**config.mk**
```make
export PLATFORM = ihp-sg13g2
export DESIGN_NAME = psum_accumulator
export DESIGN_NICKNAME = d
export VERILOG_FILES = /design/src/rtl/psum_accumulator.sv
export SDC_FILE = /design/constraint.sdc
export NUM_CORES = 1
export LEC_CHECK = 0
export BUFFER_PORTS_ARGS = -buffer_cell sg13g2_buf_2
export CORE_MARGIN = 20
export CORE_UTILIZATION = 33
export DETAILED_ROUTE_END_ITERATION = 12
export GPL_TIMING_DRIVEN = 1
export PLACE_DENSITY = 0.5
export SLEW_MARGIN = 20
export SYNTH_ARGS = -nofsm -noshare
export SYNTH_HDL_FRONTEND = slang
export SYNTH_SLANG_ARGS = --single-unit
```
**constraint.sdc**
```tcl
create_clock -name CLK -period 5.1 [get_ports CLK]
set_clock_uncertainty 0.1 [all_clocks]
set_input_delay 0.255 -clock CLK [delete_from_list [all_inputs] [get_ports CLK]]
set_output_delay 0.255 -clock CLK [all_outputs]
set_load 0.03 [all_outputs]
```
**src/rtl/psum_accumulator.sv**
```systemverilog
// Partial-sum accumulator behind the PE array: sums each output neuron over several
// kernel passes in a local buffer, then drains results (optional ReLU) on a valid/ready stream.
module psum_accumulator #(
  parameter int W = 16,
  parameter int A = 5,
  parameter int P = 8
) (
  input  logic                CLK,
  input  logic                RESETn,
  input  logic                start,
  input  logic [A-1:0]        cfg_len_m1,
  input  logic [P-1:0]        cfg_passes_m1,
  input  logic                cfg_relu,
  input  logic                in_valid,
  output logic                in_ready,
  input  logic signed [W-1:0] in_data,
  output logic                out_valid,
  input  logic                out_ready,
  output logic signed [W-1:0] out_data,
  output logic                out_last,
  output logic                busy,
  output logic                done
);

  typedef enum logic [1:0] {IDLE, ACCUM, DRAIN} stateT;

  stateT               state, stateNext;
  logic [A-1:0]        addr, addrNext;
  logic [P-1:0]        pass, passNext;
  logic [A-1:0]        lenM1;
  logic [P-1:0]        passesM1;
  logic                reluEn;
  logic                beat;
  logic                loadOut;
  logic                finish;
  logic signed [W-1:0] psumBuf [2**A];

  function automatic logic signed [W-1:0] wrapAdd(input logic signed [W-1:0] a,
                                                  input logic signed [W-1:0] b);
    return a + b;
  endfunction

  function automatic logic signed [W-1:0] applyRelu(input logic signed [W-1:0] v,
                                                    input logic en);
    return (en && v[W-1]) ? '0 : v;
  endfunction

  assign beat = in_valid && in_ready;
  assign busy = (state != IDLE);

  always_ff @(posedge CLK or negedge RESETn) begin
    if (!RESETn) begin
      state <= IDLE;
    end else begin
      state <= stateNext;
    end
  end

  always_comb begin
    stateNext = state;
    addrNext  = addr;
    passNext  = pass;
    in_ready  = 1'b0;
    loadOut   = 1'b0;
    finish    = 1'b0;
    case (state)
      IDLE: begin
        if (start) begin
          stateNext = ACCUM;
          addrNext  = '0;
          passNext  = '0;
        end
      end
      ACCUM: begin
        in_ready = 1'b1;
        if (beat) begin
          if (addr == lenM1) begin
            addrNext = '0;
            if (pass == passesM1) begin
              stateNext = DRAIN;
            end else begin
              passNext = pass + 1'b1;
            end
          end else begin
            addrNext = addr + 1'b1;
          end
        end
      end
      DRAIN: begin
        // addr points at the next neuron to load into the output slot
        if (out_valid && out_ready && out_last) begin
          stateNext = IDLE;
          finish    = 1'b1;
        end else if (!out_valid || out_ready) begin
          loadOut  = 1'b1;
          addrNext = addr + 1'b1;
        end
      end
      default: stateNext = IDLE;
    endcase
  end

  always_ff @(posedge CLK or negedge RESETn) begin
    if (!RESETn) begin
      addr     <= '0;
      pass     <= '0;
      lenM1    <= '0;
      passesM1 <= '0;
      reluEn   <= 1'b0;
    end else begin
      addr <= addrNext;
      pass <= passNext;
      if (state == IDLE && start) begin
        lenM1    <= cfg_len_m1;
        passesM1 <= cfg_passes_m1;
        reluEn   <= cfg_relu;
      end
    end
  end

  // Accumulate stage: pass 0 captures, later passes add with two's-complement wrap
  always_ff @(posedge CLK) begin
    if (beat) begin
      psumBuf[addr] <= (pass == '0) ? in_data : wrapAdd(psumBuf[addr], in_data);
    end
  end

  // Drain stage: registered output slot
  always_ff @(posedge CLK or negedge RESETn) begin
    if (!RESETn) begin
      out_valid <= 1'b0;
      out_data  <= '0;
      out_last  <= 1'b0;
      done      <= 1'b0;
    end else begin
      done <= finish;
      if (finish) begin
        out_valid <= 1'b0;
        out_last  <= 1'b0;
      end else if (loadOut) begin
        out_valid <= 1'b1;
        out_data  <= applyRelu(psumBuf[addr], reluEn);
        out_last  <= (addr == lenM1);
      end
    end
  end

endmodule

```
# Word level (Yosys, flattened, before mapping)
# Memory sizes are Yosys's and may differ from the RTL's.
# Cells that the tools add are included.
# totals
reg_bits	48
ramBits	512
input_bits	35
out_inout_bits	21
wordCells	75
memories	1
# op_classes
addsub	3
eq_ne	12
n_mux	31
bitwise_logic	1
n_reduce_logical	17
# mem_list
memory	depth	width	rd	rd_ports_with_merged_regs	wr	line_no	rtl
psumBuf	32	16	1	0	1	36	logic signed [W-1:0] psumBuf [2**A];
# op_table
operator	count
16-bit 2-to-1 mux	2
8-bit 2-to-1 mux	4
5-bit 2-to-1 mux	5
16-bit adder	1
2-bit inequality test, second input constant	8
8-bit one-hot mux with 2 select lines	1
5-bit one-hot mux with 3 select lines	1
5-bit AND reduction	3
1-bit 2-to-1 mux	12
2-bit 2-to-1 mux	5
8-bit by 1-bit adder with 8-bit output, second input constant	1
8-bit == test	1
8-bit zero test	1
2-bit one-hot mux with 3 select lines	1
2-bit nonzero test	3
5-bit by 1-bit adder with 5-bit output, second input constant	1
5-bit == test	1
1-bit logical AND	5
3-bit nonzero test	1
2-bit by 1-bit == test with 1-bit output, second input constant	1
2-bit == test, second input constant	1
2-bit zero test	1
2-bit AND reduction	1
1-bit zero test	1
other kinds (2)	2

# Longest topological paths before layout
# Gate-level depths: netlist (run 1).
# depth
word_depth	7
mapped_depth	22
depth_no_buf	13

# Least setup slack after synthesis (run 1)
# OpenSTA, ideal clock, no wires.
# synth_timing
kind	reg-to-reg
start	register addr[0]
end	memory psumBuf[9][14]
setup_time_ns	0.128
arrival_ns	2.526
required_time_ns	4.872
path_slack_ns	2.346
path_stages_with_launch	22
path_buffers	8
period_less_slack_ns	2.754
path_cell_list	dfrbpq_1 -> buf_16 -> buf_16 -> mux2_1 -> a22oi_1 -> nand3_1 -> or4_1 -> buf_4 -> a22oi_1 -> buf_4 -> and3_2 -> o21ai_1 -> a221oi_1 -> buf_8 -> o21ai_1 -> buf_8 -> nand4_1 -> nand4_1 -> nor4_2 -> buf_8 -> buf_16 -> a21oi_2
# synth_via
elab_chain_cells	3
# synth_lines
element	line_no	rtl
start, declared	28	logic [A-1:0] addr, addrNext;
start signal, assigned	111	addr <= addrNext;
memory read 32 x 16 bit	n/a	
16-bit adder	40	return a + b;
16-bit 2-to-1 mux	124	psumBuf[addr] <= (pass == '0) ? in_data : wrapAdd(psumBuf[addr], in_data);
end, declared	36	
# Parallel ways exist; a longest one is shown, timed or not.

# Final worst setup path (run 1)
# layout_timing
start	register addr[2]
end	memory psumBuf[1][14]
# Same word-level chain as after synthesis.

==> results of run 1 <==
[cells by family (layout without fill, tap and decap cells)]
family | count (synthesis) | count (layout)
mux | 203 | 203
other cells | 1 | 512
flops | 560 | 560
compound gates | 695 | 695
simple gates | 1230 | 1230
buf+inv | 409 | 589
xor+xnor | 31 | 31
[worst register-to-register path: stages, from the launching register on]
cell and delay [ns]:
dfrbpq_1 0.25, buf_1 0.17, buf_1 0.21, and2_1 0.21
buf_1 0.30, nor2b_1 0.45, a22oi_1 0.24, and4_1 0.27
nand2b_1 0.22, nor2b_1 0.12, nor3_1 0.11, nor4_1 0.07
nor2_1 0.17, buf_1 0.20, a21o_1 0.15, nand4_1 0.14
nor4_2 0.51, buf_1 0.33, o21ai_1 0.11
[sequential cells by signal (all words and copies together) (netlist names)]
register,cells
psumBuf,512
out_data,16
pass,8
passesM1,8
addr,5
lenM1,5
state,2
done,1
out_last,1
out_valid,1
reluEn,1
[power by group]
group	internal [mW]	switching [mW]
clock	2.76	1.40
sequential	8.07	0.549
combinational	2.37	4.55
total	13.2	6.50
[repair_timing]
action,CTS,global route
hold buffers,16,0
gates resized for setup,0,0
hold endpoints to repair,20,0
[layout make-up]
| cell class | instances | area [sq um] |
|---|---|---|
| tie cells | 512 | 3720 |
| clock buffers | 97 | 4400 |
| inverters | 30 | 163 |
| multi-input cells | 2159 | 22500 |
| repair buffers | 462 | 3650 |
| fillers | 10100 | 100000 |
| flip-flops and latches | 560 | 27400 |
[layout by cell type (no fill, tap or decap)]
cell type / count
and2_1: 40
dlygate4sd3_1: 16
nand2_1: 337
buf_16: 97
a22oi_1: 37
mux4_1: 77
and3_2: 1
a21oi_1: 273
nor4_1: 9
nand3_1: 169
tiehi: 512
o21ai_1: 317
mux2_1: 126
a21o_1: 13
nor2b_1: 17
nor3_1: 82
nor3_2: 1
dfrbpq_1: 560
xor2_1: 5
buf_2: 76
xnor2_1: 26
and3_1: 6
nand2b_1: 19
inv_1: 30
and4_1: 13
nor2b_2: 3
a221oi_1: 5
buf_4: 2
or2_1: 7
buf_1: 368
nor2_1: 443
or4_1: 3
or3_1: 1
nor4_2: 5
nand3b_1: 2
nand4_1: 72
a21oi_2: 50
[per-stage QoR]
step	total power [mW]	area, sq um	setup slack, ns	hold slack, ns	instances
finish	19.7	61800	0.670	0.180	3820
global placement	15.6	57200	0.763	0.171	3707
global route	20.7	61800	0.449	0.0432	3820
detailed placement	15.6	57200	0.768	0.175	3707
CTS	19.8	61800	0.779	0.103	3820
floorplan	14.0	57800	2.35	0.162	3640
[final timing paths]
path,startpoint,to,cells past startpoint
max,addr[2],psumBuf[1][14],18
min,psumBuf[28][6],psumBuf[28][6],2
max reg2reg,addr[2],psumBuf[1][14],18
min reg2reg,psumBuf[28][6],psumBuf[28][6],2
max in group asynchronous,RESETn,state[0],5
min in group asynchronous,RESETn,pass[0],2
[per-layer routing]
metal / global-route usage [%] / wire length (microns) / vias to the layer above
Metal1: - / - / 12100
Metal4: 0.274 / 4690 / 10
Metal2: 20.1 / 67100 / 11300
Metal3: 13.8 / 57900 / 506
Metal5: 0.0223 / 142 / -
==> summary.txt, run 1 <==
FLOORPLANNING
-------------------------------------------------------------------------------------
Die area                                                                 198,000 sq um
Die height                                                                445 microns
Core Box Area                                                            162,000 sq um
I/O pin count                                                                      56
Std-Cell Rows                                                                     106
Initial standard-cell utilization of the core                                   33.4%
Die span in x                                                             445 microns
Tap cell instance count                                                             0

YOSYS
-------------------------------------------------------------------------------------
Area contributors post-synth                                             dfrbpq_1 (51%), nor2_1 (5.9%), mux4_1 (5.4%), o21ai_1 (5.3%), a21oi_1 (4.6%)
Main combinational cell family by area after synthesis                   simple AND/OR/NAND/NOR gates
Yosys warns                                                                         1
Area share of the largest cell type after synthesis                             50.7%
Most used standard cell by instance count after synthesis                    dfrbpq_1
Mux contribution to synthesized area                                            9.65%
Primary flip-flop cell chosen by synthesis mapping                           dfrbpq_1
Xor/xnor share of the synthesized area                                         0.832%
Mean cell area of the mapped netlist                                       17.3 sq um
Seq/Total Area, Yosys                                                           50.7%
Simple-gate area share of the yosys netlist                                     18.7%
Post-synthesis cell area                                                 54,100 sq um
Synthesized-area fraction occupied by ao, oa, aoi and oai cells                 12.4%
Number of different library cells in the post-synthesis netlist                    37
Biggest area consumer among synthesized cells                                dfrbpq_1
Synth Instances                                                                 3,129
Synth cell count leaders                                                 dfrbpq_1 (560), nor2_1 (443), nand2_1 (337), o21ai_1 (317), a21oi_1 (273)
FF+latch count, synth                                                             560

OUTCOME
-------------------------------------------------------------------------------------
Violations in the final reports                                          max-fanout violations
Run status                                                               finished, violations left

POWER AND IR DROP
-------------------------------------------------------------------------------------
Leakage Power                                                                 6580 nW
Power per cell area                                                       319 nW/um^2
Worst-case vdd ir drop                                                        15.0 mV

CELLS AND AREA
-------------------------------------------------------------------------------------
Layout-stage area growth over the synthesis result                              14.3%
Layout Nets                                                                     3,847
Share of cells above drive strength 1                                           6.15%
Antenna fix cells                                                                   0
Final Core Density                                                              38.1%

CRITICAL PATH
-------------------------------------------------------------------------------------
Crit-path max cell delay                                                      0.51 ns
CP Data Arrival Time                                                          4.55 ns
Endpoint class of the critical path                                          register
Critical-path cell with the highest stage delay                                nor4_2
Category of the worst setup path launch point                                register
Worst Path Max Fanout                                                               8
Ordered list of cells on the worst path                                  buf_1 > buf_1 > and2_1 > buf_1 > nor2b_1 > a22oi_1 > and4_1 > nand2b_1 > nor2b_1 > nor3_1 > nor4_1 > nor2_1 > buf_1 > a21o_1 > nand4_1 > nor4_2 > buf_1 > o21ai_1
Reg2Reg Setup Slack                                                           0.67 ns
Largest delay share family, worst path                                   simple AND/OR/NAND/NOR gates
Number of buffers and inverters on the critical path                                5
Library cell appearing most often on the critical path                          buf_1
Worst endpoint required time                                                  5.22 ns
Critical path type                                                            reg2reg

CLOCKING
-------------------------------------------------------------------------------------
TritonCTS clock tree                                                             done
H-tree levels                                                                       4
Clk pin slew, worst setup/hold paths                                          0.03 ns
Postcts setup bufs                                                                  0
Library cell used as clock root buffer                                         buf_16
Sink count of the clock tree                                                      560
Worst-Skew Late Latency                                                       0.37 ns
Number of clock buffers inserted by TritonCTS                                      87
Largest buffer count on any clock path                                              3

PLACE
-------------------------------------------------------------------------------------
Port Buf Inserts                                                                   55
Global placer's final weighted congestion                                       0.479
DP HPWL                                                                        101 mm

TIMING
-------------------------------------------------------------------------------------
Final max-slew violation count                                                      0
Final count of hold timing violations                                               0
Achievable frequency                                                          226 MHz
Minimum period implied by the final worst setup slack                         4.43 ns
Final critical-path share of the clock period                                   86.9%
Number of max-fanout violations in the final report                                 1
Worst-Margin Slew                                                            0.821 ns
Max_slew headroom                                                               67.3%
Final setup fails                                                                   0
Unrepaired setup endpoints after global routing                                    no
Total Neg Setup Slack                                                            0 ns

ROUTING
-------------------------------------------------------------------------------------
Post-detailed-route DRC marker count                                                0
Count of routing violations after the opening detailed-route iteration          1,262
Total vias in the final route                                                  24,000
Total wire length after detailed routing                                       130 mm
Wire length per cell                                                     34.0 microns
Number of nets still failing antenna checks after routing                           0
TritonRoute pass-1 iters                                                            5
Routed via count divided by cell count                                           6.27

RUN
-------------------------------------------------------------------------------------
Maximum capacitance violations                                                      0

GLOBAL ROUTE
-------------------------------------------------------------------------------------
Global Route Usage Sum                                                          8.39%
Maximum number of pins on one net before global-route repair                       17
First-pass GRT wire length                                                     187 mm
Initial antenna violation count                                                     1
GRT Residual Overflow                                                               0
Number of global-route vias before repair                                      24,100

WORST HOLD PATH
-------------------------------------------------------------------------------------
Path type of the worst min-delay path                                         reg2reg

(Power assumes the default switching activity.)
==> inputs of run 2 (changes only) <==
--- a/config.mk
+++ b/config.mk
@@ -6,11 +6,12 @@
 export NUM_CORES = 1
 export LEC_CHECK = 0
 export BUFFER_PORTS_ARGS = -buffer_cell sg13g2_buf_2
-export CORE_MARGIN = 20
+export CORE_MARGIN = 18
 export CORE_UTILIZATION = 33
 export DETAILED_ROUTE_END_ITERATION = 12
 export GPL_TIMING_DRIVEN = 1
 export PLACE_DENSITY = 0.5
+export RECOVER_POWER = 50
 export SLEW_MARGIN = 20
 export SYNTH_ARGS = -nofsm -noshare
 export SYNTH_HDL_FRONTEND = slang
==> run 2 against run 1 <==
  * The flow still finishes with violations (max-fanout violations)
  * Clock power is essentially flat
  * Total power is essentially flat
  * Register-to-register slack lost 0.08 ns
  * Utilization is essentially flat
  * Combinational power is essentially flat
  * Cell area is essentially flat
  * Flip-flop and latch count is the same
  * Global-route usage is essentially flat
  * Critical path type unchanged
==> summary.txt, run 2 (same netlist as run 1, synthesis figures left out) <==
GLOBAL ROUTE
-------------------------------------------------------------------------------------
Global Route Usage Sum                                                          8.36%   -0.028 points
First-pass GRT wire length                                                     186 mm   -0.79%
GRT Residual Overflow                                                               0   unchanged
Maximum number of pins on one net before global-route repair                       17   unchanged
Number of global-route vias before repair                                      24,300   +1.1%
Initial antenna violation count                                                     0   -1

CRITICAL PATH
-------------------------------------------------------------------------------------
Critical R2R Capture                                                     psumBuf[28][14]
Number of buffers and inverters on the critical path                                7   +2
CP Data Arrival Time                                                          4.63 ns   +0.08 ns
Reg2Reg Setup Slack                                                           0.59 ns   -0.08 ns
Worst endpoint required time                                                  5.23 ns   about the same
Critical-path cell with the highest stage delay                               nand3_1
RR Startpoint                                                                 addr[0]
Endpoint class of the critical path                                          register
Category of the worst setup path launch point                                register
Ordered list of cells on the worst path                                  buf_1 > buf_1 > buf_2 > mux4_1 > a22oi_1 > nand3_1 > o21ai_1 > nand2b_1 > a221oi_1 > o21ai_1 > buf_1 > nand4_1 > nand4_1 > nor4_2 > buf_2 > buf_2 > buf_1 > o21ai_1
Largest delay share family, worst path                                   buffers and inverters
Crit-path max cell delay                                                      0.40 ns   -0.11 ns
Worst Path Max Fanout                                                               8   unchanged
Library cell appearing most often on the critical path                          buf_1
Count of cells along the worst register-to-register path                           18   unchanged
Critical path type                                                            reg2reg

FLOORPLANNING
-------------------------------------------------------------------------------------
I/O pin count                                                                      56   unchanged
Die span in x                                                             441 microns   -0.90%
Std-Cell Rows                                                                     106   unchanged
Die area                                                                 194,000 sq um   -1.8%
Initial standard-cell utilization of the core                                   33.4%   unchanged
Tap cell instance count                                                             0   unchanged
Die height                                                                441 microns   -0.90%
Core Box Area                                                            162,000 sq um   unchanged

CLOCKING
-------------------------------------------------------------------------------------
Largest buffer count on any clock path                                              3   unchanged
Library cell used as clock root buffer                                         buf_16
Hold buffer count at cts                                                           16   unchanged
Number of clock buffers inserted by TritonCTS                                      87   unchanged
Post-CTS sizing                                                                     0   unchanged
TritonCTS clock tree                                                             done
Worst-Skew Late Latency                                                       0.37 ns   about the same
H-tree levels                                                                       4   unchanged
Clk pin slew, worst setup/hold paths                                          0.02 ns   about the same
Postcts setup bufs                                                                  0   unchanged
Sink count of the clock tree                                                      560   unchanged

ROUTING
-------------------------------------------------------------------------------------
TritonRoute pass-1 iters                                                            5   unchanged
Post-detailed-route DRC marker count                                                0   unchanged
Total vias in the final route                                                  23,900   -0.44%
Routed via count divided by cell count                                           6.24   -0.55%
Number of nets still failing antenna checks after routing                           0   unchanged
Count of routing violations after the opening detailed-route iteration          1,203   -4.7%
Wire length per cell                                                     33.1 microns   -2.6%
Total wire length after detailed routing                                       127 mm   -2.5%

WORST HOLD PATH
-------------------------------------------------------------------------------------
Path type of the worst min-delay path                                         reg2reg
Endpoint of the worst hold-timing path                                   psumBuf[28][14]
Hold Path Cell Cnt                                                                  2   unchanged
Hold path start                                                          psumBuf[28][14]

CELLS AND AREA
-------------------------------------------------------------------------------------
Antenna fix cells                                                                   0   unchanged
Layout-stage area growth over the synthesis result                              14.3%   about the same
Registers with the most flip-flops                                       psumBuf (512), out_data (16)
Non-Filler Cell Area, Final                                              61,800 sq um   about the same
Register with the highest flop count                                          psumBuf
Most frequent cells in the layout                                        dfrbpq_1 (560), tiehi (512), nor2_1 (443), buf_1 (392), nand2_1 (337)
Share of cells above drive strength 1                                           5.54%   -0.61 points
Max reg flops                                                                     512   unchanged
Layout Nets                                                                     3,851   +0.10%
Most frequent standard cell in the layout excluding fill and tap cells       dfrbpq_1

PLACE
-------------------------------------------------------------------------------------
Global placer's final weighted congestion                                       0.459   -4.3%
Worst setup slack before clock tree synthesis                                0.697 ns   -0.0716 ns
Port Buf Inserts                                                                   55   unchanged
Area of placed instances                                                 57,200 sq um   about the same
DP HPWL                                                                       98.2 mm   -2.8%

TIMING
-------------------------------------------------------------------------------------
Unrepaired setup endpoints after global routing                                    no
Final critical-path share of the clock period                                   88.3%   +1.5 points
Final max-slew violation count                                                      0   unchanged
Total Neg Setup Slack                                                            0 ns   unchanged
Final setup fails                                                                   0   unchanged
Final count of hold timing violations                                               0   unchanged
Least setup slack across all paths after layout                              0.594 ns   -0.0756 ns
Minimum period implied by the final worst setup slack                         4.51 ns   +0.0756 ns
Number of max-fanout violations in the final report                                 1   unchanged
Worst-Margin Slew                                                            0.782 ns   -0.0387 ns
Max_slew headroom                                                               68.8%   +1.5 points
Achievable frequency                                                          222 MHz   -1.7%

POWER AND IR DROP
-------------------------------------------------------------------------------------
Clock network fraction of total power                                           21.2%   about the same
Switching portion of total power                                                33.0%   about the same
Leakage Power                                                                 6570 nW   -0.25%
Power per cell area                                                       319 nW/um^2   +0.11%
Flop pwr share                                                                  43.6%   about the same
Sw Pwr                                                                        6.51 mW   +0.13%
Part of the total power dissipated in combinational logic                       35.2%   about the same
Internal power summed over all cells                                          13.2 mW   about the same
Worst-case vdd ir drop                                                        21.3 mV   +42%

OUTCOME
-------------------------------------------------------------------------------------
Violations in the final reports                                          max-fanout violations
Run status                                                               finished, violations left

RUN
-------------------------------------------------------------------------------------
Maximum capacitance violations                                                      0   unchanged

## run 2: cell type report
type / count / area, sq um
inverter: 30 / 163
fill: 10200 / 100000
tie: 512 / 3720
timing repair buffer: 466 / 3650
clock buffer: 97 / 4400
sequential: 560 / 27400
multi-input combinational: 2159 / 22500
## run 2: worst max path at each step
stage	slack (ns)	start	end	cells past startpoint
after global routing	0.27	addr[0]	psumBuf[6][14]	18
final	0.59	addr[0]	psumBuf[28][14]	18
after floorplan	2.35	addr[0]	psumBuf[9][14]	21
after detailed placement	0.70	addr[3]	psumBuf[28][14]	19
after CTS	0.70	addr[3]	psumBuf[24][14]	19
after global placement	0.64	addr[3]	psumBuf[4][14]	19
## run 2: through the flow
stage / hold WS, ns / total power, mW / util (%) / cells
after detailed placement: 0.175 / 15.6 / 35.3 / 3710
after floorplan: 0.162 / 14.0 / - / 3640
after global placement: 0.170 / 15.6 / 35.3 / 3710
final: 0.178 / 19.7 / 38.1 / 3824
after global routing: 0.0526 / 20.8 / 38.1 / 3824
after CTS: 0.0724 / 19.8 / 38.2 / 3823
## run 2: per-layer routing
metal	wire length, microns	up-vias	GRT usage (%)
Metal5	65	-	0
Metal4	3460	4	0.180
Metal3	58100	430	14.0
Metal2	65000	11300	19.7
Metal1	-	12100	-
## run 2: power by group through the flow
stage / clock (mW) / sequential [mW] / combinational (mW)
floorplan: 0 / 8.43 / 5.53
global placement: 0 / 8.65 / 6.96
detailed placement: 0 / 8.65 / 6.97
CTS: 4.22 / 8.60 / 7.01
global route: 4.39 / 8.71 / 7.69
finish: 4.19 / 8.59 / 6.94
## run 2: worst reg2reg max path: stages, from the launching register on
cell      delay [ns]
dfrbpq_1        0.30
buf_1           0.34
buf_1           0.36
buf_2           0.31
mux4_1          0.28
a22oi_1         0.13
nand3_1         0.40
o21ai_1         0.26
nand2b_1        0.09
a221oi_1        0.21
o21ai_1         0.23
buf_1           0.16
nand4_1         0.06
nand4_1         0.15
nor4_2          0.33
buf_2           0.21
buf_2           0.16
buf_1           0.22
o21ai_1         0.10
